Note: the PDK is modified. The flow below ran on IHP SG13G2 with a modified .lib file, in which the cells' delays, pin capacitances and power were randomly rescaled. The results are therefore not those of the original IHP SG13G2. The other PDK files (.lef, .gds, wire RC) are unchanged.

<file path="src/rtl/uart_rx.sv">
// uart_rx: 8N1 serial receiver.
//
// Receives frames of 1 start bit (0), 8 data bits LSB first and 1 stop bit (1)
// on an asynchronous, idle-high line. The line is brought into the clk domain
// through a two-flop synchronizer. The start bit is validated at its middle,
// and every later bit is sampled one full bit period after the previous one.
//
// Ports:
//   clk        sole clock, rising edge
//   rst        synchronous, active-high reset
//   miso       asynchronous serial input, idle high
//   rx_data    last correctly framed byte (held until the next good frame)
//   rx_valid   one-cycle pulse: rx_data was updated this cycle
//   frame_err  one-cycle pulse: the stop bit was sampled low
//   busy       high whenever the receiver is not idle
//
// Output semantics: rx_valid and frame_err are registered, mutually exclusive
// pulses with at most one per frame. There is no ready/backpressure; a new
// byte overwrites rx_data whether or not the previous one was consumed.
//
// Latency: if the start bit first appears on miso in cycle T, rx_valid is high
// in cycle T + 3 + HALF + 9*CLKS_PER_BIT.
module uart_rx #(
    parameter int CLKS_PER_BIT = 1      // clock cycles per serial bit, 1..255
) (
    input  logic       clk,
    input  logic       rst,
    input  logic       miso,
    output logic [7:0] rx_data,
    output logic       rx_valid,
    output logic       frame_err,
    output logic       busy
);

    // Distance from the start-bit edge to the start-bit middle, in cycles.
    localparam int         HALF_I = (CLKS_PER_BIT - 1) / 2;
    localparam logic [7:0] HALF   = 8'(HALF_I);
    // Last baud_cnt value of a bit period; a bit is sampled on this count.
    localparam logic [7:0] LAST   = 8'(CLKS_PER_BIT - 1);

    typedef enum logic [2:0] {
        IDLE      = 3'd0,
        START     = 3'd1,
        DATA      = 3'd2,
        STOP      = 3'd3,
        WAIT_HIGH = 3'd4
    } state_t;

    state_t     state;
    logic       sync_q1;     // first synchronizer stage
    logic       s;           // synchronized line; the only view of miso used
    logic [7:0] baud_cnt;
    logic [2:0] bit_idx;
    logic [7:0] shift_reg;

    assign busy = (state != IDLE);

    // Synchronizer. Both flops reset high so the line reads idle while and
    // right after rst is asserted, whatever miso is doing.
    always_ff @(posedge clk) begin
        if (rst) begin
            sync_q1 <= 1'b1;
            s       <= 1'b1;
        end else begin
            sync_q1 <= miso;
            s       <= sync_q1;
        end
    end

    always_ff @(posedge clk) begin
        if (rst) begin
            state     <= IDLE;
            baud_cnt  <= 8'd0;
            bit_idx   <= 3'd0;
            shift_reg <= 8'd0;
            rx_data   <= 8'h00;
            rx_valid  <= 1'b0;
            frame_err <= 1'b0;
        end else begin
            // Pulses last one cycle unless re-asserted below.
            rx_valid  <= 1'b0;
            frame_err <= 1'b0;

            case (state)
                IDLE: begin
                    if (!s) begin
                        bit_idx <= 3'd0;
                        if (HALF == 8'd0) begin
                            // The start-bit middle is this very cycle, so
                            // the start bit counts as already validated.
                            state    <= DATA;
                            baud_cnt <= 8'd0;
                        end else begin
                            // This cycle is count 0 of the start bit.
                            state    <= START;
                            baud_cnt <= 8'd1;
                        end
                    end
                end

                START: begin
                    // baud_cnt runs 1..HALF here, so != is the same as <.
                    if (baud_cnt != HALF) begin
                        baud_cnt <= baud_cnt + 8'd1;
                    end else if (!s) begin
                        state    <= DATA;
                        baud_cnt <= 8'd0;
                        bit_idx  <= 3'd0;
                    end else begin
                        // Line went back high before mid-bit: a glitch.
                        state    <= IDLE;
                        baud_cnt <= 8'd0;
                    end
                end

                DATA: begin
                    if (baud_cnt != LAST) begin
                        baud_cnt <= baud_cnt + 8'd1;
                    end else begin
                        // LSB arrives first, so shift right and insert at
                        // the MSB; after 8 samples bit 0 sits at [0].
                        shift_reg <= {s, shift_reg[7:1]};
                        bit_idx   <= bit_idx + 3'd1;
                        baud_cnt  <= 8'd0;
                        if (bit_idx == 3'd7) begin
                            state <= STOP;
                        end
                    end
                end

                STOP: begin
                    if (baud_cnt != LAST) begin
                        baud_cnt <= baud_cnt + 8'd1;
                    end else begin
                        baud_cnt <= 8'd0;
                        if (s) begin
                            rx_data  <= shift_reg;
                            rx_valid <= 1'b1;
                            state    <= IDLE;
                        end else begin
                            // rx_data keeps the previous good byte.
                            frame_err <= 1'b1;
                            state     <= WAIT_HIGH;
                        end
                    end
                end

                WAIT_HIGH: begin
                    // A held-low line (break) must not look like a new start
                    // bit, so wait for the line to return high first.
                    if (s) begin
                        state <= IDLE;
                    end
                end

                default: begin
                    state    <= IDLE;
                    baud_cnt <= 8'd0;
                    bit_idx  <= 3'd0;
                end
            endcase
        end
    end

endmodule

</file>
<file path="config.mk">
export PLATFORM = ihp-sg13g2
export DESIGN_NAME = uart_rx
export DESIGN_NICKNAME = d
export VERILOG_FILES = /design/src/rtl/uart_rx.sv
export SDC_FILE = /design/constraint.sdc
export NUM_CORES = 1
export LEC_CHECK = 0
export BUFFER_PORTS_ARGS = -buffer_cell sg13g2_buf_2
export CAP_MARGIN = 30
export CORE_MARGIN = 20
export CORE_UTILIZATION = 35
export DETAILED_ROUTE_END_ITERATION = 8
export LIB_FILES = /design/modified/sg13g2_stdcell_typ_1p20V_25C.lib
export PLACE_DENSITY = 0.57
export RECOVER_POWER = 100
export SYNTH_ARGS = -nofsm -noshare
export SYNTH_HDL_FRONTEND = slang
export SYNTH_SLANG_ARGS = --single-unit
export TNS_END_PERCENT = 5
</file>
<file path="constraint.sdc">
create_clock -name clk -period 3.04 [get_ports clk]
set_input_delay 0.152 -clock clk [delete_from_list [all_inputs] [get_ports clk]]
set_output_delay 0.152 -clock clk [all_outputs]
set_load 0.01 [all_outputs]
</file>
<file path="ihp-sg13g2_excerpts/config.mk">
# Some lines of ihp-sg13g2/config.mk
# The design's config.mk overrides what is set with ?=.
export DONT_USE_CELLS += \
sg13g2_lgcp_1 \
sg13g2_sighold \
sg13g2_slgcp_1 \
sg13g2_dfrbp_2
export IO_PLACER_V ?= Metal2
export IO_PLACER_H ?= Metal3
export CORE_MARGIN ?= 17.5
export PLACE_DENSITY ?= 0.65
export MIN_ROUTING_LAYER    ?= Metal2
export MAX_ROUTING_LAYER    ?= Metal5
</file>
<file path="ihp-sg13g2_excerpts/tech.lef">
# Some lines of ihp-sg13g2/lef/sg13g2_tech.lef
LAYER Metal1
  TYPE ROUTING ;
  DIRECTION HORIZONTAL ;
  PITCH 0.42 ;
  WIDTH 0.16 ;
END Metal1
LAYER Metal2
  TYPE ROUTING ;
  DIRECTION VERTICAL ;
  PITCH 0.48 ;
  WIDTH 0.20 ;
END Metal2
LAYER Metal3
  TYPE ROUTING ;
  DIRECTION HORIZONTAL ;
  PITCH 0.42 ;
  WIDTH 0.20 ;
END Metal3
LAYER Metal4
  TYPE ROUTING ;
  DIRECTION VERTICAL ;
  PITCH 0.48 ;
  WIDTH 0.20 ;
END Metal4
LAYER Metal5
  TYPE ROUTING ;
  DIRECTION HORIZONTAL ;
  PITCH 0.42 ;
  WIDTH 0.20 ;
END Metal5
# Some lines of ihp-sg13g2/lef/sg13g2_stdcell.lef
SITE CoreSite
  CLASS CORE ;
  SIZE 0.48 BY 3.78 ;
END CoreSite
</file>
<file path="ihp-sg13g2_excerpts/setRC.tcl">
# Some lines of ihp-sg13g2/setRC.tcl
# kohm/um and pF/um, for estimates until the routed wires are extracted.
set_layer_rc -layer Metal2 -resistance 2.53519E-03 -capacitance 1.69121E-04
set_layer_rc -layer Metal3 -resistance 1.54329E-03 -capacitance 1.82832E-04
set_layer_rc -layer Metal4 -resistance 6.31424E-04 -capacitance 1.66454E-04
set_layer_rc -layer Metal5 -resistance 6.84051E-04 -capacitance 8.57431E-05
set_wire_rc -signal -resistance 2.07259E-03 -capacitance 1.73072E-04
set_wire_rc -clock -resistance 2.48603E-03 -capacitance 1.44812E-04
</file>
<file path="ihp-sg13g2_excerpts/modified/cells.lib">
/* Modified .lib (not the original IHP SG13G2 values) */
/* Excerpt of the modified library that the flow read. Cells: for some kinds of gate, the type with
   the most total area after synthesis (run 1). Some cells of the worst setup path after layout (run
   1) are included. Some of that path's arcs have their delay table, with only the index points near
   the path's slews and loads. The other tables are samples, cut to their first index points.
   Everything else is left out. */
/* /design/modified/sg13g2_stdcell_typ_1p20V_25C.lib (modified) */
library (sg13g2_stdcell_typ_1p20V_25C) {
  delay_model : table_lookup;
  capacitive_load_unit (1,pf);
  leakage_power_unit : "1pW";
  time_unit : "1ns";
  voltage_unit : "1V";
  nom_voltage : 1.2;
  power_lut_template (POWER_7x7ds1) {
    variable_1 : input_transition_time;
    variable_2 : total_output_net_capacitance;
  }
  lu_table_template (TIMING_DELAY_7x7ds1) {
    variable_1 : input_net_transition;
    variable_2 : total_output_net_capacitance;
  }
  power_lut_template (passive_POWER_7x1ds1) {
    variable_1 : input_transition_time;
  }
  cell (sg13g2_a21oi_1) {
    area : 9.072;
    cell_leakage_power : 143.096;
    pin (Y) {
      direction : "output";
      function : "!((A1*A2)+B1)";
      timing () {
        related_pin : "A1";
        timing_sense : negative_unate;
        timing_type : combinational;
        cell_rise (TIMING_DELAY_7x7ds1) {
          index_1 ("0.0966, 0.174");
          index_2 ("0.001, 0.0234");
          values ( \
            "0.050127, 0.145702", \
            "0.0598483, 0.164532" \
          );
        }
      }
      internal_power () {
        related_pin : "B1";
        rise_power (POWER_7x7ds1) {
          index_1 ("0.0186, 0.0966, 0.174");
          index_2 ("0.001, 0.0234, 0.039");
          values ( \
            "0.00209454, 0.00251245, 0.00247389", \
            "0.00203902, 0.00228001, 0.00232487", \
            "0.00218285, 0.00220851, 0.00226409" \
          );
        }
      }
    }
    pin (A1) {
      direction : "input";
      capacitance : 0.00298378;
      rise_capacitance : 0.00295606;
      fall_capacitance : 0.0030115;
    }
    pin (A2) {
      direction : "input";
      capacitance : 0.003019;
      rise_capacitance : 0.00306486;
      fall_capacitance : 0.00297313;
    }
    pin (B1) {
      direction : "input";
      capacitance : 0.00284951;
      rise_capacitance : 0.00291931;
      fall_capacitance : 0.00277971;
    }
  }
  cell (sg13g2_and2_1) {
    area : 9.072;
    cell_leakage_power : 187.15;
    pin (X) {
      direction : "output";
      function : "(A*B)";
      timing () {
        related_pin : "A";
        timing_sense : positive_unate;
        timing_type : combinational;
        cell_rise (TIMING_DELAY_7x7ds1) {
          index_1 ("0.0186, 0.0966");
          index_2 ("0.001, 0.0234, 0.039");
          values ( \
            "0.0596677, 0.121574, 0.160907", \
            "0.0886385, 0.151421, 0.190685" \
          );
        }
      }
    }
    pin (A) {
      direction : "input";
      capacitance : 0.00221203;
      rise_capacitance : 0.0022136;
      fall_capacitance : 0.00221044;
    }
    pin (B) {
      direction : "input";
      capacitance : 0.00220642;
      rise_capacitance : 0.00225286;
      fall_capacitance : 0.00215998;
    }
  }
  cell (sg13g2_buf_1) {
    area : 7.2576;
    cell_leakage_power : 167.682;
    pin (X) {
      direction : "output";
      function : "A";
      timing () {
        related_pin : "A";
        timing_sense : positive_unate;
        timing_type : combinational;
        cell_fall (TIMING_DELAY_7x7ds1) {
          index_1 ("0.0186, 0.0966");
          index_2 ("0.001, 0.0234");
          values ( \
            "0.0542792, 0.111128", \
            "0.0880457, 0.1464" \
          );
        }
      }
    }
    pin (A) {
      direction : "input";
      capacitance : 0.00196915;
      rise_capacitance : 0.00199468;
      fall_capacitance : 0.00194362;
    }
  }
  cell (sg13g2_dfrbpq_1) {
    area : 48.9888;
    cell_leakage_power : 464.57;
    pin (Q) {
      direction : "output";
      function : "IQ";
      timing () {
        related_pin : "CLK";
        timing_sense : non_unate;
        timing_type : rising_edge;
        cell_fall (TIMING_DELAY_7x7ds1) {
          index_1 ("0.0186, 0.0966");
          index_2 ("0.001, 0.0234, 0.039, 0.0648");
          values ( \
            "0.135771, 0.184024, 0.214483, 0.264756", \
            "0.168867, 0.217231, 0.247811, 0.298057" \
          );
        }
      }
    }
    pin (CLK) {
      direction : "input";
      capacitance : 0.00315744;
      rise_capacitance : 0.00338506;
      fall_capacitance : 0.00289187;
      internal_power () {
        rise_power (passive_POWER_7x1ds1) {
          index_1 ("0.0186, 0.0966");
          values ( \
            "0.00596527, 0.00575667" \
          );
        }
      }
    }
    pin (D) {
      direction : "input";
      capacitance : 0.00161837;
      rise_capacitance : 0.00160686;
      fall_capacitance : 0.00162988;
    }
    pin (RESET_B) {
      direction : "input";
      capacitance : 0.00579879;
      rise_capacitance : 0.00581011;
      fall_capacitance : 0.00578935;
    }
    ff (IQ,IQN) {
      clear : "RESET_B'";
      clocked_on : "CLK";
      next_state : "D";
    }
  }
  cell (sg13g2_inv_1) {
    area : 5.4432;
    cell_leakage_power : 55.4428;
    pin (Y) {
      direction : "output";
      function : "!(A)";
      timing () {
        related_pin : "A";
        timing_sense : negative_unate;
        timing_type : combinational;
        cell_rise (TIMING_DELAY_7x7ds1) {
          index_1 ("0.0186, 0.0966, 0.174");
          index_2 ("0.001, 0.0234, 0.039");
          values ( \
            "0.0115162, 0.0475423, 0.0717567", \
            "0.0223067, 0.0713322, 0.0965115", \
            "0.0276972, 0.0901768, 0.118293" \
          );
        }
      }
    }
    pin (A) {
      direction : "input";
      capacitance : 0.00346961;
      rise_capacitance : 0.00353223;
      fall_capacitance : 0.00340701;
    }
  }
  cell (sg13g2_nand2_1) {
    area : 7.2576;
    cell_leakage_power : 142.992;
    pin (Y) {
      direction : "output";
      function : "!(A*B)";
      timing () {
        related_pin : "B";
        timing_sense : negative_unate;
        timing_type : combinational;
        cell_fall (TIMING_DELAY_7x7ds1) {
          index_1 ("0.6408, 1.263");
          index_2 ("0.001, 0.0234");
          values ( \
            "0.105052, 0.294566", \
            "0.136247, 0.400632" \
          );
        }
      }
      internal_power () {
        related_pin : "B";
        rise_power (POWER_7x7ds1) {
          index_1 ("0.0186, 0.0966");
          index_2 ("0.001, 0.0234, 0.039");
          values ( \
            "0.00120843, 0.00129983, 0.00128454", \
            "0.00111393, 0.0012155, 0.00121872" \
          );
        }
      }
    }
    pin (A) {
      direction : "input";
      capacitance : 0.00375171;
      rise_capacitance : 0.00380593;
      fall_capacitance : 0.00369749;
    }
    pin (B) {
      direction : "input";
      capacitance : 0.00387156;
      rise_capacitance : 0.00402484;
      fall_capacitance : 0.00371826;
    }
  }
  cell (sg13g2_nand2b_1) {
    area : 9.072;
    pin (Y) {
      direction : "output";
      function : "!(!A_N*B)";
      timing () {
        related_pin : "A_N";
        timing_sense : positive_unate;
        timing_type : combinational;
        cell_fall (TIMING_DELAY_7x7ds1) {
          index_1 ("0.0186, 0.0966, 0.174");
          index_2 ("0.001, 0.0234, 0.039");
          values ( \
            "0.0563853, 0.142817, 0.200488", \
            "0.0853723, 0.172338, 0.230148", \
            "0.103356, 0.190589, 0.248401" \
          );
        }
      }
    }
    pin (A_N) {
      direction : "input";
      capacitance : 0.00291483;
      rise_capacitance : 0.00295373;
      fall_capacitance : 0.00287594;
    }
    pin (B) {
      direction : "input";
      capacitance : 0.00393298;
      rise_capacitance : 0.00408682;
      fall_capacitance : 0.00377915;
    }
  }
  cell (sg13g2_nor2_1) {
    area : 7.2576;
    cell_leakage_power : 72.1434;
    pin (Y) {
      direction : "output";
      function : "!(A+B)";
    }
    pin (A) {
      direction : "input";
      capacitance : 0.00279743;
      rise_capacitance : 0.00277121;
      fall_capacitance : 0.00282365;
    }
    pin (B) {
      direction : "input";
      capacitance : 0.00268554;
      rise_capacitance : 0.00275335;
      fall_capacitance : 0.00261771;
    }
  }
  cell (sg13g2_nor4_1) {
    area : 10.8864;
    pin (Y) {
      direction : "output";
      function : "!(A+B+C+D)";
      timing () {
        related_pin : "D";
        timing_sense : negative_unate;
        timing_type : combinational;
        cell_rise (TIMING_DELAY_7x7ds1) {
          index_1 ("0.0966, 0.174");
          index_2 ("0.039, 0.0648");
          values ( \
            "0.489878, 0.76042", \
            "0.51386, 0.784422" \
          );
        }
      }
    }
    pin (A) {
      direction : "input";
      capacitance : 0.00274781;
      rise_capacitance : 0.00271621;
      fall_capacitance : 0.0027794;
    }
    pin (B) {
      direction : "input";
      capacitance : 0.00276276;
      rise_capacitance : 0.00275436;
      fall_capacitance : 0.00277115;
    }
    pin (C) {
      direction : "input";
      capacitance : 0.00273454;
      rise_capacitance : 0.00274728;
      fall_capacitance : 0.0027218;
    }
    pin (D) {
      direction : "input";
      capacitance : 0.00260598;
      rise_capacitance : 0.0026905;
      fall_capacitance : 0.00252147;
    }
  }
  cell (sg13g2_o21ai_1) {
    area : 9.072;
    cell_leakage_power : 176.03;
    pin (Y) {
      direction : "output";
      function : "!((A1+A2)*B1)";
      timing () {
        related_pin : "A1";
        timing_sense : negative_unate;
        timing_type : combinational;
        cell_rise (TIMING_DELAY_7x7ds1) {
          index_1 ("0.0186, 0.0966");
          index_2 ("0.001, 0.0234, 0.039");
          values ( \
            "0.0474575, 0.158775, 0.234999", \
            "0.0676973, 0.181783, 0.258207" \
          );
        }
      }
    }
    pin (A1) {
      direction : "input";
      capacitance : 0.00441673;
      rise_capacitance : 0.00453808;
      fall_capacitance : 0.00429539;
    }
    pin (A2) {
      direction : "input";
      capacitance : 0.00437619;
      rise_capacitance : 0.00462108;
      fall_capacitance : 0.00413129;
    }
    pin (B1) {
      direction : "input";
      capacitance : 0.00420462;
      rise_capacitance : 0.0043225;
      fall_capacitance : 0.00408673;
    }
  }
  cell (sg13g2_or4_1) {
    area : 14.5152;
    cell_leakage_power : 158.86;
    pin (X) {
      direction : "output";
      function : "(A+B+C+D)";
      timing () {
        related_pin : "A";
        timing_sense : positive_unate;
        timing_type : combinational;
        cell_rise (TIMING_DELAY_7x7ds1) {
          index_1 ("0.0186, 0.0966, 0.174");
          index_2 ("0.001, 0.0234");
          values ( \
            "0.0493115, 0.100149", \
            "0.0807599, 0.131486", \
            "0.102491, 0.154119" \
          );
        }
      }
    }
    pin (A) {
      direction : "input";
      capacitance : 0.00258785;
      rise_capacitance : 0.00260102;
      fall_capacitance : 0.00257468;
    }
    pin (B) {
      direction : "input";
      capacitance : 0.00249715;
      rise_capacitance : 0.00253225;
      fall_capacitance : 0.00246206;
    }
    pin (C) {
      direction : "input";
      capacitance : 0.00246439;
      rise_capacitance : 0.00251537;
      fall_capacitance : 0.00241342;
    }
    pin (D) {
      direction : "input";
      capacitance : 0.00238229;
      rise_capacitance : 0.00248657;
      fall_capacitance : 0.00227801;
    }
  }
  cell (sg13g2_tiehi) {
    area : 7.2576;
    cell_leakage_power : 90.0025;
    pin (L_HI) {
      direction : "output";
      function : "1";
    }
  }
  cell (sg13g2_xnor2_1) {
    area : 14.5152;
    cell_leakage_power : 352.528;
    pin (Y) {
      direction : "output";
      function : "!(A^B)";
      timing () {
        related_pin : "A";
        timing_sense : non_unate;
        timing_type : combinational;
        cell_rise (TIMING_DELAY_7x7ds1) {
          index_1 ("0.0186, 0.0966");
          index_2 ("0.001, 0.0234, 0.039");
          values ( \
            "0.0337256, 0.115577, 0.171335", \
            "0.0508014, 0.135521, 0.191505" \
          );
        }
      }
    }
    pin (A) {
      direction : "input";
      capacitance : 0.0053407;
      rise_capacitance : 0.00537223;
      fall_capacitance : 0.00530917;
    }
    pin (B) {
      direction : "input";
      capacitance : 0.00483389;
      rise_capacitance : 0.00485413;
      fall_capacitance : 0.00481366;
    }
  }
}
</file>
(results with the modified .lib)
## Word level (Yosys, flattened, before mapping)

Cells that the tools add are included.

| operators by class | value |
|---|---|
| add/sub/neg operators | 2 |
| equality and inequality tests | 11 |
| bitwise gates (word level) | 4 |
| reduce and logical (&&, ||, !) cells | 11 |
| muxes and demuxes | 18 |

Operator list:

| operator | count |
|---|---|
| $mux W3 | 10 |
| $pmux W8 S3 | 1 |
| $mux W8 | 2 |
| $pmux W3 S5 | 1 |
| $ne A2 B2 Y1 const B | 6 |
| $pmux W3 S4 | 1 |
| $add A8 B1 Y8 const B | 1 |
| $reduce_bool A8 Y1 | 1 |
| $eq A3 B2 Y1 const B | 2 |
| $eq A3 B3 Y1 const B | 2 |
| $reduce_and A3 Y1 | 2 |
| $reduce_and A6 Y1 | 1 |
| $reduce_or A3 Y1 | 2 |
| $not A1 Y1 | 4 |
| $reduce_and A2 Y1 | 2 |
| $add A3 B1 Y3 const B | 1 |
| $eq A3 B1 Y1 const B | 1 |
| $logic_not A3 Y1 | 1 |
| $reduce_bool A3 Y1 | 1 |
| $mux W1 | 2 |
| $mux W2 | 1 |
| $reduce_or A2 Y1 | 1 |

| word-level totals | value |
|---|---|
| input port bits | 3 |
| word-level logic and storage cells | 55 |
| output and inout port bits | 11 |
| flip-flop bits (word level) | 34 |

## Longest topological paths before layout

Gate-level depths: netlist (run 1).

| logic depth | value |
|---|---|
| word-level depth | 4 |
| depth in mapped cells | 6 |
| gate-level depth less buffers | 4 |

## Worst setup path before layout (run 1)

Ideal clock, no wire load.

| path | value |
|---|---|
| path type | flip-flop to flip-flop |
| start | register baud_cnt[4] |
| end | register rx_data[3] |
| required time | 2933 ps |
| cell stages (with the launch flop) | 7 |
| buffers on the path | 2 |
| arrival time | 886 ps |
| setup time | 107 ps |
| slack | 2047 ps |
| clock period less this slack | 993 ps |
| cells stage by stage | dfrbpq_1 -> or4_1 -> buf_4 -> nor4_2 -> buf_8 -> nand2b_1 -> a21oi_1 |

| between the ends | value |
|---|---|
| word-level cells in the longest chain between the ends | 3 |

RTL lines:

| item | RTL line | source |
|---|---|---|
| from (decl) | 52 | `logic [7:0] baud_cnt;` |
| from (signal assigned) | 104 | `baud_cnt <= baud_cnt + 8'd1;` |
| from (signal assigned) | 118 | `baud_cnt <= baud_cnt + 8'd1;` |
| from (signal assigned) | 133 | `baud_cnt <= baud_cnt + 8'd1;` |
| $reduce_bool A8 Y1 | 132 | `if (baud_cnt != LAST) begin` |
| $not A1 Y1 (no source line) | n/a |  |
| $reduce_and A3 Y1 (no source line) | n/a |  |
| to (signal assigned) | 137 | `rx_data <= shift_reg;` |
| to (decl) | 29 | `output logic [7:0] rx_data,` |

No other way between the ends.
A chain may end at the register's enable or synchronous reset.

## Worst setup path after layout (run 1)

| path | value |
|---|---|
| start | register state[0] |
| end | register shift_reg[4] |

| between the ends | value |
|---|---|
| word-level cells in the longest chain between the ends | 2 |

RTL lines:

| item | RTL line | source |
|---|---|---|
| from (decl) | 49 | `state_t state;` |
| from (signal assigned) | 72 | `state <= IDLE;` |
| from (signal assigned) | 91 | `state <= DATA;` |
| from (signal assigned) | 95 | `state <= START;` |
| $eq A3 B2 Y1 | 84 | `case (state)` |
| $reduce_and A2 Y1 (no source line) | n/a |  |
| to (signal assigned) | 122 | `shift_reg <= {s, shift_reg[7:1]};` |
| to (decl) | 54 | `logic [7:0] shift_reg;` |

No other way between the ends.

## Cells and area after synthesis (run 1), for the excerpt's cell types

Cells by type:

| cell | count | total area (µm²) |
|---|---|---|
| dfrbpq_1 | 34 | 1665.6 |
| nand2_1 | 30 | 217.7 |
| a21oi_1 | 23 | 208.7 |
| nand2b_1 | 12 | 108.9 |
| or4_1 | 6 | 87.1 |
| buf_1 | 9 | 65.3 |
| o21ai_1 | 7 | 63.5 |
| nor2_1 | 8 | 58.1 |
| nor4_1 | 3 | 32.7 |
| xnor2_1 | 2 | 29.0 |
| inv_1 | 5 | 27.2 |
| and2_1 | 2 | 18.1 |
| tiehi | 1 | 7.3 |
| other types (16) | 48 | 551.4 |
| all cells | 190 | 3140.5 |

## Cell delays on the worst setup path of the routed design (run 1)

Loads are pin plus wire capacitance. Wire resistance can move a delay away from a plain table lookup.

| start of the path | value |
|---|---|
| path type | flip-flop to flip-flop |
| launch clock arrival | 0.2329 ns |

Arc by arc:

| cell | arc | edges | input wire delay (ns) | input slew (ns) | load capacitance (pF) | cell delay (ns) | output arrival (ns) |
|---|---|---|---|---|---|---|---|
| dfrbpq_1 | CLK -> Q | rise -> fall | 0.0000 | 0.0459 | 0.0234 | 0.1954 | 0.4283 |
| buf_1 | A -> X | fall -> fall | 0.0001 | 0.0684 | 0.0201 | 0.1250 | 0.5535 |
| nand2b_1 | A_N -> Y | fall -> fall | 0.0001 | 0.0728 | 0.0232 | 0.1624 | 0.7159 |
| nor4_1 | D -> Y | fall -> rise | 0.0002 | 0.1304 | 0.0423 | 0.5349 | 1.2510 |
| nand2_1 | B -> Y | rise -> fall | 0.0008 | 0.6562 | 0.0044 | 0.1346 | 1.3864 |
| a21oi_1 | A1 -> Y | fall -> rise | 0.0000 | 0.0981 | 0.0027 | 0.0574 | 1.4439 |

| at the end point | value |
|---|---|
| arrival time | 1.4439 ns |
| required time | 3.1677 ns |
| slack | 1.7238 ns |

(results with the modified .lib)
==> summary by stage, run 1 <==
STA
The clock skew after layout is roughly 5 ps. Setup repair after global routing left no endpoint under its margin. The count of endpoints failing setup in the final report is 0. The post-route clock period utilization is a little over two fifths. The max-slew violation count came to 0.

The final hold violation count is 0. The maximum clock rate is between 700 and 800 MHz. The post-route setup TNS is 0 ps. The routed design could run at a clock period as short as 1320 ps.

The number of max-fanout violations in the final report is 0. The headroom to the max-slew limit is between 70% and 80%. Once routing completed, OpenROAD measured the worst setup slack at 1720 ps.

At the pin with the least slew margin, the transition time is 656 ps.

Yosys
The sequential share of the synthesized area is 53.0%. The total of flip-flops plus latches after synthesis is 34. The synthesized area is between 0.003 and 0.004 mm². A synthesized cell averages ~17 µm². The instance count of the mapped netlist is 190. Counting distinct cell types in the post-synthesis netlist gives 29. The count of synthesis-stage warnings from yosys is 1.

Global route
The Metal4 track utilization from global routing is 0%. The maximum number of pins on one net before global-route repair is 9. The first global-routing pass estimated between 7000 and 8000 µm of wire. The number of global-route vias before repair is 1400. The total overflow left after global routing is 0. Global routing used 6.59% of the available Metal3 tracks.

The number of antenna violations at the first check in global routing was 0. The global routing stage identified its most utilized layer as Metal2. The global-route usage over all layers is about 4%.

Global routing used 9.80% of the available Metal2 tracks.

Power
Power spread over the standard cell area amounts to between 150 and 200 mW/mm². The switching component of the power is between 0.0001 and 0.00015 W. The share of total power dissipated in combinational logic is under 10%.

Summed over all cells, the static leakage comes to ~470 nW. The switching power share of the total is around 22%. The overall power of the completed layout is between 0.0006 and 0.0007 W. The worst-case IR drop observed on VDD is roughly 1800 µV. The cell-internal power is roughly 0.0005 W. The share of total power dissipated in sequential elements is between 50 and 60%. The clock network is responsible for 44.8% of the overall power.

Clock network
The post-CTS setup-driven buffer insertion count is 0. The cell at the root of the clock tree is sg13g2_buf_4. In this run, post-CTS repair resized a total of 0 instances. The number of buffers inserted by hold repair at cts is 0. No sink is reached through more buffers than the 2 on the longest clock path. The number of H-tree levels is 3. The clock latency reported for the late side of the worst-skew pair is roughly 230 ps. Counting every sink on the clock net gives 34.

TritonCTS built the clock tree. The clock-pin transition on the worst setup and hold timing paths is ~50 ps. The number of clock buffers added by TritonCTS is 9.

Worst setup path
The category of the worst setup path launch point is a flip-flop. For this design, the slowest cell found on the critical path is sg13g2_nor4_1. The worst setup path is of the flip-flop to flip-flop kind. The required time of the critical path is ~3200 ps.

The maximum fanout along the worst path is 8. The setup check on the worst reg-to-reg path leaves a slack of 1720 ps. The number of buffers and inverters on the critical path is 1.

The largest delay contributor family on the critical path is simple AND/OR/NAND/NOR gates. The kind of capture point of the worst setup path is a flip-flop. Data arrives at the worst endpoint at approximately 1400 ps.

Walking the worst path, the cells encountered are buf_1, nand2b_1, nor4_1, nand2_1, a21oi_1. In this design, the stage delay of the slowest critical-path cell is 530 ps.

Die
The die is around 130 µm wide. The core region is ~0.0086 mm². The die is between 100 and 150 µm tall. The number of well-tap cells placed is 0.

The cell row count is 24. The floorplan step defined a die boundary enclosing roughly 0.018 mm². The initial utilization of the core area, before any placement, comes to roughly 37%.

14 I/O pins were placed.

Final layout
The net total in the final layout is around 250. From synthesis to final layout, the design area changed by 15.0%. Of the cells placed in the final design, the portion with a size suffix greater than 1 is under 10%. The count of cells in the finished layout, fillers not included, comes to about 250. After filler insertion, the fill cell instance count of the layout stands at between 500 and 600. The number of antenna diodes is 0.

Run
Across the run, the number of max-cap violations was 0.

Place
The half-perimeter wire length after detailed placement is approximately 3500 µm. The last weighted congestion value of the routability-driven placer is 0.470. Input and output buffers added on the ports amount to 13. Timing analysis after detailed placement gives a worst setup slack of approximately 1900 ps. The number of placed instances, taps included, is 233.

Routing
The number of remaining DRC errors is 0. The number of DRC markers after the initial detailed-route iteration is 67. The detail route stage leaves a number of antenna-violating nets equal to 0. The post-detailed-routing wire length is between 4000 and 5000 µm. After detailed routing, the average wire length per cell comes to 19.6 µm. Dividing the detail-routed via count by the number of cells gives ~5.7.

The overall via count from detail_route is approximately 1400. The number of optimization iterations in the first detailed-route pass is 4.

Status
The flow ran to the end, and the final reports show no timing, DRC or antenna violations.

Hold path
The worst hold-check path type is input port to flip-flop.
layer usage:
layer   vias to the layer above  share of wire, %  routed length (µm)
Metal1                      764                 -                   -
Metal2                      631                53                2590
Metal4                        2              0.25                  12
Metal3                       10                46                2240
Metal5                        -              0.12                   6
layout make-up:
type	count	area (µm²)	share of cell area (%)
multi-input combinational	136	1280	35.4
clock buffer	15	218	6.03
tie	34	247	6.83
inverter	5	27.2	0.753
sequential	34	1670	46.1
timing repair buffer	24	176	4.87
layout by cell type (no fill, tap or decap):
| cell | count |
|---|---|
| sg13g2_tiehi | 34 |
| sg13g2_buf_2 | 1 |
| sg13g2_dfrbpq_1 | 34 |
| sg13g2_a221oi_1 | 3 |
| sg13g2_o21ai_1 | 7 |
| sg13g2_nand3b_1 | 5 |
| sg13g2_nand4_1 | 4 |
| sg13g2_and3_1 | 1 |
| sg13g2_a21oi_1 | 23 |
| sg13g2_and2_1 | 2 |
| sg13g2_or2_1 | 6 |
| sg13g2_a22oi_1 | 5 |
| sg13g2_nand2b_1 | 12 |
| sg13g2_nor2b_1 | 3 |
| sg13g2_inv_1 | 5 |
| sg13g2_nor4_1 | 5 |
| sg13g2_nor3_1 | 5 |
| sg13g2_nor2_1 | 9 |
| sg13g2_and4_1 | 1 |
| sg13g2_or4_1 | 6 |
| sg13g2_buf_4 | 15 |
| sg13g2_a21o_1 | 1 |
| sg13g2_xnor2_1 | 2 |
| sg13g2_buf_1 | 23 |
| sg13g2_nand2_1 | 30 |
| sg13g2_nand3_1 | 6 |
per-stage QoR:
step | util (%) | instance area (µm²) | hold slack [ps]
after CTS | 42.7 | 3660 | 54.3
after floorplan | - | 3380 | 225
after global routing | 42.1 | 3610 | 41.8
after global placement | 40.1 | 3440 | 227
after detailed placement | 40.1 | 3440 | 229
final | 42.1 | 3610 | 64.0
cells in the mapped netlist:
cell type	count	area share, %
sg13g2_dfrbpq_1	34	53
sg13g2_nand2_1	30	6.9
sg13g2_a21oi_1	23	6.6
sg13g2_nand2b_1	12	3.5
sg13g2_buf_1	9	2.1
sg13g2_nor2_1	8	1.8
sg13g2_o21ai_1	7	2.0
sg13g2_nand3_1	6	1.7
sg13g2_or2_1	6	1.7
sg13g2_or4_1	6	2.8
sg13g2_a22oi_1	5	1.7
sg13g2_inv_1	5	0.87
sg13g2_nand3b_1	5	2.0
sg13g2_nor3_1	5	1.4
sg13g2_nand4_1	4	1.4
sg13g2_a221oi_1	3	1.4
sg13g2_nor2b_1	3	0.87
sg13g2_nor4_1	3	1.0
sg13g2_and2_1	2	0.58
sg13g2_buf_2	2	0.58
sg13g2_buf_4	2	0.92
sg13g2_nor4_2	2	1.4
sg13g2_xnor2_1	2	0.92
sg13g2_a21o_1	1	0.40
sg13g2_and3_1	1	0.40
sg13g2_and4_1	1	0.46
sg13g2_buf_8	1	0.75
sg13g2_nor2_2	1	0.35
sg13g2_tiehi	1	0.23
worst paths after layout:
check,start,end,cells past startpoint
setup / recovery,state[0]$_SDFFE_PP0P_,shift_reg[4]$_SDFFE_PP0P_,5
hold / removal,miso,sync_q1$_SDFF_PP1_,2
setup reg to reg,state[0]$_SDFFE_PP0P_,shift_reg[4]$_SDFFE_PP0P_,5
hold reg to reg,sync_q1$_SDFF_PP1_,s$_SDFF_PP1_,1
cell families after synthesis:
kind of cell / after synthesis / synth area share (%)
compound gates: 39 / 12.2
buf+inv: 19 / 5.20
simple gates: 95 / 28.4
flops: 34 / 53.0
xor+xnor: 2 / 0.924
other cells: 1 / 0.231
power groups by stage:
stage | logic (W) | registers (W) | clock network [W]
finish | 0.0000267 | 0.000329 | 0.000289
global route | 0.0000306 | 0.000329 | 0.000314
CTS | 0.0000271 | 0.000329 | 0.000297
detailed placement | 0.0000269 | 0.000333 | 0
global placement | 0.0000270 | 0.000333 | 0
floorplan | 0.0000209 | 0.000332 | 0
No activity file was read; power rests on OpenSTA's default activity.
==> run 2: changes to the inputs <==
- ABC_AREA: unset -> 1
- clock period: 3.04 -> 1.26 ns (I/O delays scaled with it)
(results with the modified .lib)
==> summary by stage, run 2 <==
Status
The flow ran to the end, and the final reports show no timing, DRC or antenna violations.

Die
The die footprint is around 0.018 mm². From left edge to right edge, the die measures between 100 and 150 µm. The overall die height is about 130 µm. In this run the core area contains 24 standard-cell rows. For this configuration, the core starts out at a cell density of between 30% and 40%.

The core region is roughly 0.0085 mm². The number of placed I/O pins is 14. The design received a total of 0 well taps at floorplan.

Final layout
The area growth from synthesis to layout is 18.3%. The share of layout cells above drive strength 1 is 11.1%. The net total in the final layout is around 270. The number of antenna diodes is 0.

In the layout the commonest cells are 54 x sg13g2_nor2_1, 34 x sg13g2_dfrbpq_1, 34 x sg13g2_tiehi. The final core area utilization is roughly 43%. The leading cell type in the layout, fill and taps excluded is sg13g2_nor2_1.

Power
Summed over all cells, the static leakage comes to around 460 nW. The worst supply voltage drop on vdd is just over 4000 µV. Dividing total power by cell area gives a power density of slightly below 600 mW/mm².

Yosys
Summed over all instances, the cell type with the most area after synthesis is sg13g2_dfrbpq_1. The mean instance size in the synthesized netlist is 15.0 µm². Synthesis inferred 34 register bits. The share of synthesized area in the top cell type comes to ~54%.

In the synthesized netlist the dominant register cell turns out to be sg13g2_dfrbpq_1. Ranked by instance count, the synthesized netlist is headed by 52 x sg13g2_nor2_1, 34 x sg13g2_dfrbpq_1, 29 x sg13g2_inv_1, 21 x sg13g2_nor3_1, 20 x sg13g2_a21oi_1. The synthesized area is 0.00308 mm².

The most frequent cell after synthesis is sg13g2_nor2_1. The sequential share of the synthesized area is 54.1%. The number of different library cells used by synthesis comes to 21. The instance count of the mapped netlist is ~200. Ranked by total cell area, the synthesized netlist is headed by sg13g2_dfrbpq_1 54%, sg13g2_nor2_1 12%, sg13g2_nor3_1 6.2%. For this run, the number of Yosys warnings is 1.

Clock network
The longest clock path from root to sink contains 2 buffers. TritonCTS built the clock tree. The total number of clock tree sinks is 34. The count of cells resized by post-cts repair is 0. The H-tree was split into 3 levels. The clock-pin transition on the worst setup and hold timing paths is roughly 40 ps. The number of clock buffers added by TritonCTS is 9. The tree is rooted in a sg13g2_buf_4. The clock reaches the later pin of the worst-skew pair after 230 ps.

Routing
In the routed design, unresolved DRC markers number 0. Once detail routing completed, the nets flagged for antenna violations numbered 0. The overall via count from detail_route is 1311. The post-detailed-routing wire length is around 4500 µm. In the routed layout, each cell is associated on average with a via count of about 4.9. After the first detailed-routing iteration, the DRC count stood at 36. The post-detailed-route wirelength per cell is ~17 µm. The pre-antenna-repair detailed-routing pass consisted of 3 iterations.

Global route
The number of antenna violations at the first check in global routing is 0. The maximum number of pins on one net before global-route repair is 9. The first global-routing pass estimated slightly below 8000 µm of wire. Global routing consumed, over all layers together, 3.95% of the routing resources. The total congestion overflow is 0. The number of global-route vias before repair came to ~1400.

Worst setup path
At the worst endpoint, the arrival time is ~1100 ps. The maximum fanout along the worst path is 8. For the worst flop-to-flop path, the logic depth is 9. The startpoint-to-endpoint class of the critical path is flip-flop to flip-flop. The required time of the critical path is around 1400 ps. STA classifies the critical path startpoint as a flip-flop. STA classifies the critical path endpoint as a flip-flop.

STA
Static timing analysis puts the maximum clock frequency at ~1000 MHz. Setup repair after global routing left no endpoint under its margin. The time the worst path needs with I/O delays and setup is 985 ps. The number of max-fanout violations in the final report is 0.

The worst-case setup margin in the final layout is 275 ps. The post-route setup TNS is 0 ps. The max-slew violation count was 0. On the final layout, the worst clock skew is between 6 and 7 ps. The final hold violation count is 0.

For the pin with the worst max-slew slack, the measured transition is 222 ps. In this run the tightest slew margin relative to its limit is between 90 and 100%. The post-route clock period utilization is about four fifths. Setup violations remaining at the end of the flow were counted as 0.

Place
At the end of routability-driven placement, the weighted congestion stood at between 0.4 and 0.5. Input and output buffers added on the ports amount to 13. The worst slack after detailed placement is between 300 and 400 ps. The wire-length estimate of the detail-placed layout is approximately 3500 µm.

Hold path
The worst hold-check path type is flip-flop to flip-flop. The count of cells along the worst hold path is 2.

Run
Across the run, the number of max-cap violations was 0.
[run 2: worst paths after layout]
check	startpoint	endpoint	slack [ps]
worst min-delay path	sync_q1$_SDFF_PP1_	s$_SDFF_PP1_	240
worst max-delay path	state[0]$_SDFFE_PP0P_	rx_data[5]$_SDFFE_PP0P_	280
worst max register to register	state[0]$_SDFFE_PP0P_	rx_data[5]$_SDFFE_PP0P_	280
worst min register to register	sync_q1$_SDFF_PP1_	s$_SDFF_PP1_	240
[run 2: final cells by class]
| class | count | area (µm²) |
|---|---|---|
| Multi-Input combinational cell | 134 | 1160 |
| Inverter | 32 | 181 |
| Tie cell | 34 | 247 |
| Clock buffer | 15 | 218 |
| Timing Repair Buffer | 21 | 172 |
| Sequential cell | 34 | 1670 |
| Fill cell | 547 | 4850 |
[run 2: routing by layer]
layer	wire length, µm	share of wire (%)	GRT usage [%]
Metal2	2540	56	10.5
Metal3	1920	43	5.93
Metal4	42	0.93	0
Metal5	0	0	0
[run 2: per-stage QoR]
step                std cells  power, W  cell area, µm²  hold slack [ps]
finish                    270   0.00214            3640              236
CTS                       270   0.00221            3700              236
detailed placement        253   0.00150            3450              207
floorplan                 238   0.00135            3320              145
global route              270   0.00231            3640              256
global placement          253   0.00150            3450              203
[run 2: cell families after synthesis]
kind of cell	after synthesis	synth area share (%)
flip-flops	34	54.1
AO/OA/AOI/OAI	26	7.83
buffers and inverters	36	7.01
AND/OR/NAND/NOR	107	30.4
XOR/XNOR	1	0.471
other	1	0.236
[run 2: where the power goes]
| part | internal (W) | total (W) | switching (W) |
|---|---|---|---|
| sequential | 0.000897 | 0.000968 | 0.0000704 |
| clock | 0.000410 | 0.000688 | 0.000278 |
| combinational | 0.000128 | 0.000485 | 0.000357 |
[run 2: timing repair]
| item | CTS | global route |
|---|---|---|
| hold buffers | 2 | 0 |
| setup endpoints to repair | 0 | 0 |
| setup buffers | 0 | 0 |
| endpoints found under the hold margin | 2 | 0 |
[run 2: critical path: stages (launching register included)]
cell and delay (ps):
sg13g2_dfrbpq_1 190, sg13g2_inv_2 40, sg13g2_nor3_1 130, sg13g2_inv_1 40, sg13g2_nor2_2 50, sg13g2_nand2_1 130, sg13g2_buf_1 120, sg13g2_inv_1 70
sg13g2_nor2_1 40, sg13g2_nor3_1 70
==> run 3: changes to the inputs <==
- clock period: 1.26 -> 1 ns (I/O delays scaled with it)
(results with the modified .lib)
==> summary by stage, run 3 (synthesis results as in run 2) <==
Place
The number of port buffers is 13. Prior to clock tree synthesis, the placed netlist has a worst setup slack of about 110 ps. Routability-driven placement finished with a final weighted congestion of between 0.4 and 0.5. Summed over all nets, the half-perimeter wirelength after detailed placement is 3450 µm.

Die
The number of placed I/O pins is 14. The die footprint is 0.0179 mm². The placeable core region is 0.00849 mm². Measured along the x axis, the die boundary spans between 100 and 150 µm. The floorplan has 24 rows.

The die is ~130 µm tall. For this configuration, the core starts out at a cell density of between 30 and 40%. The number of well-tap cells placed is 0.

Clock network
TritonCTS created 9 clock buffers. The clock-pin transition on the worst setup and hold timing paths is approximately 40 ps. Buffers added to address setup during post-CTS repair amount to 0. The CTS tree is done. The clock drives 34 sinks. The number of buffers between clock root and the deepest sink is 2. At the later pin of the worst-skew pair, clock insertion delay measures 230 ps. The cell at the root of the clock tree is sg13g2_buf_4. The H-tree was split into 3 levels.

Worst setup path
The maximum fanout along the worst path is 8. The startpoint-to-endpoint class of the critical path is flip-flop to flip-flop. The startpoint of the most critical setup path is baud_cnt[0]$_SDFFE_PP0P_.

The worst setup path is launched from a flip-flop. STA classifies the critical path endpoint as a flip-flop. The data arrival at the endpoint of the critical path is 1010 ps. The startpoint identified for the worst register-to-register timing path is baud_cnt[0]$_SDFFE_PP0P_. STA puts the critical path data required time at around 1100 ps. The worst register-to-register path has a depth of 10.

STA
The max-slew violation count came to 0. The clock skew after layout is ~5.1 ps. The final hold violation count is 0. The post-route setup TNS is 0 ps. Setup violations remaining at the end of the flow were counted as 0. The number of max-fanout violations in the final report is 0. Setup repair after global routing left no endpoint under its margin.

The final critical path takes up 89.8% of the cycle. Setup slack on the critical path of the routed design comes to 102 ps. The time the worst path needs with I/O delays and setup is roughly 900 ps.

Measured against its own limit, the worst slew margin works out to between 90% and 100%. The slew at the pin with the worst max-slew slack is roughly 190 ps. For this run, the top clock speed supported by timing is between 1000 and 1500 MHz.

Global route
Across every metal layer, demand over resource in global routing totals between 3 and 4%. The number of antenna violations at the first check in global routing is 0. The number of global-route vias before repair was 1382. Summed over all layers, the global routing overflow is 0. The maximum number of pins on one net before global-route repair is 9. The global-route wire length before repair is about 7600 µm.

Routing
Detailed routing inserted a total of about 1300 vias. For this block, the routed nets add up to between 4000 and 5000 µm of wire. The number of remaining DRC errors is 0.

After detailed routing, the average wire length per cell comes to 16.5 µm. Using the TritonRoute via totals, the vias-per-cell ratio works out to ~5. The number of optimization iterations in the first detailed-route pass is 4. The first routing iteration left 65 violations. In this run the remaining antenna-violating nets after routing total 0.

Hold path
The worst hold-check path type is flip-flop to flip-flop. The count of cells along the worst hold path is 2. The beginning of the worst hold path is bit_idx[1]$_SDFFE_PP0P_.

Final layout
The library cells used most frequently in the layout, excluding fill and tap cells, are 52 x sg13g2_nor2_1, 34 x sg13g2_dfrbpq_1, 34 x sg13g2_tiehi. The number of antenna diodes is 0. The library cell used most frequently in the layout, excluding fill and tap cells, is sg13g2_nor2_1. The layout has about 540 filler cells. Of the cells placed in the final design, the portion with a size suffix greater than 1 is around 14%.

The layout-stage area growth over the synthesis result is 20.3%. In the final design database the tool counted between 200 and 300 nets.

Power
Summed over all cells, the static leakage comes to between 400 and 500 nW. The worst supply voltage drop on vdd is roughly 4000 µV. The power per cell area is 744 mW/mm².

Status
The run finished with clean final reports.

Run
The max-cap check violation count is 0.
==> run 3: changes by cell type in the layout (fill, tap and decap cells not counted), moves of 2 or more <==
cell / previous run / this run
sg13g2_nor2b_2: 0 / 3
sg13g2_nor2b_1: 9 / 6
sg13g2_buf_1: 18 / 22
sg13g2_nor2_1: 54 / 52
sg13g2_nor2_2: 8 / 10
==> run 3: cell type report <==
type                       instances  area [µm²]  share of cell area, %
sequential                        34        1670                   45.0
multi-input combinational        134        1190                   32.0
tie                               34         247                   6.66
clock buffer                      15         218                   5.88
timing repair buffer              25         201                   5.44
inverter                          32         187                   5.04
==> run 3: final timing paths <==
check | end | slack, ps
setup / recovery | rx_data[5]$_SDFFE_PP0P_ | 100
hold / removal | bit_idx[1]$_SDFFE_PP0P_ | 240
setup reg to reg | rx_data[5]$_SDFFE_PP0P_ | 100
hold reg to reg | bit_idx[1]$_SDFFE_PP0P_ | 240
==> run 3: routing by layer <==
layer | wire length (µm) | vias up | share of wire, % | track usage, %
Metal1 | - | 777 | - | -
Metal2 | 2670 | 557 | 59 | 10.2
Metal3 | 1830 | 8 | 41 | 6.01
Metal4 | 14 | 0 | 0.31 | 0
Metal5 | 0 | - | 0 | 0
==> run 3: power by group <==
part	internal, W	switching, W
registers	0.00113	0.0000859
clock network	0.000517	0.000351
logic	0.000191	0.000483
==> run 3: timing repair <==
| action | CTS | global route |
|---|---|---|
| hold buffers | 2 | 0 |
| endpoints found under the hold margin | 3 | 0 |
| endpoints found under the setup margin | 0 | 1 |
| resized for setup | 0 | 1 |
==> run 3: worst max-delay path, cell delays in order (launching register included) <==
cell             delay [ps]
sg13g2_dfrbpq_1         190
sg13g2_nor2_2            60
sg13g2_inv_1             30
sg13g2_nor2b_1           50
sg13g2_inv_1             20
sg13g2_nor2_2           110
sg13g2_nand2_2          100
sg13g2_buf_1            110
sg13g2_inv_4             30
sg13g2_nor2_1            30
sg13g2_nor3_1            60
==> run 3: per-stage QoR <==
stage	cells	cell area (µm²)	power, W	utilization, %	hold WS [ps]
finish	274	3710	0.00276	43.6	239
global route	274	3710	0.00296	43.6	258
CTS	274	3730	0.00279	44.0	240
detailed placement	257	3480	0.00190	41.0	194
global placement	257	3480	0.00190	41.0	191
floorplan	238	3320	0.00170	-	132
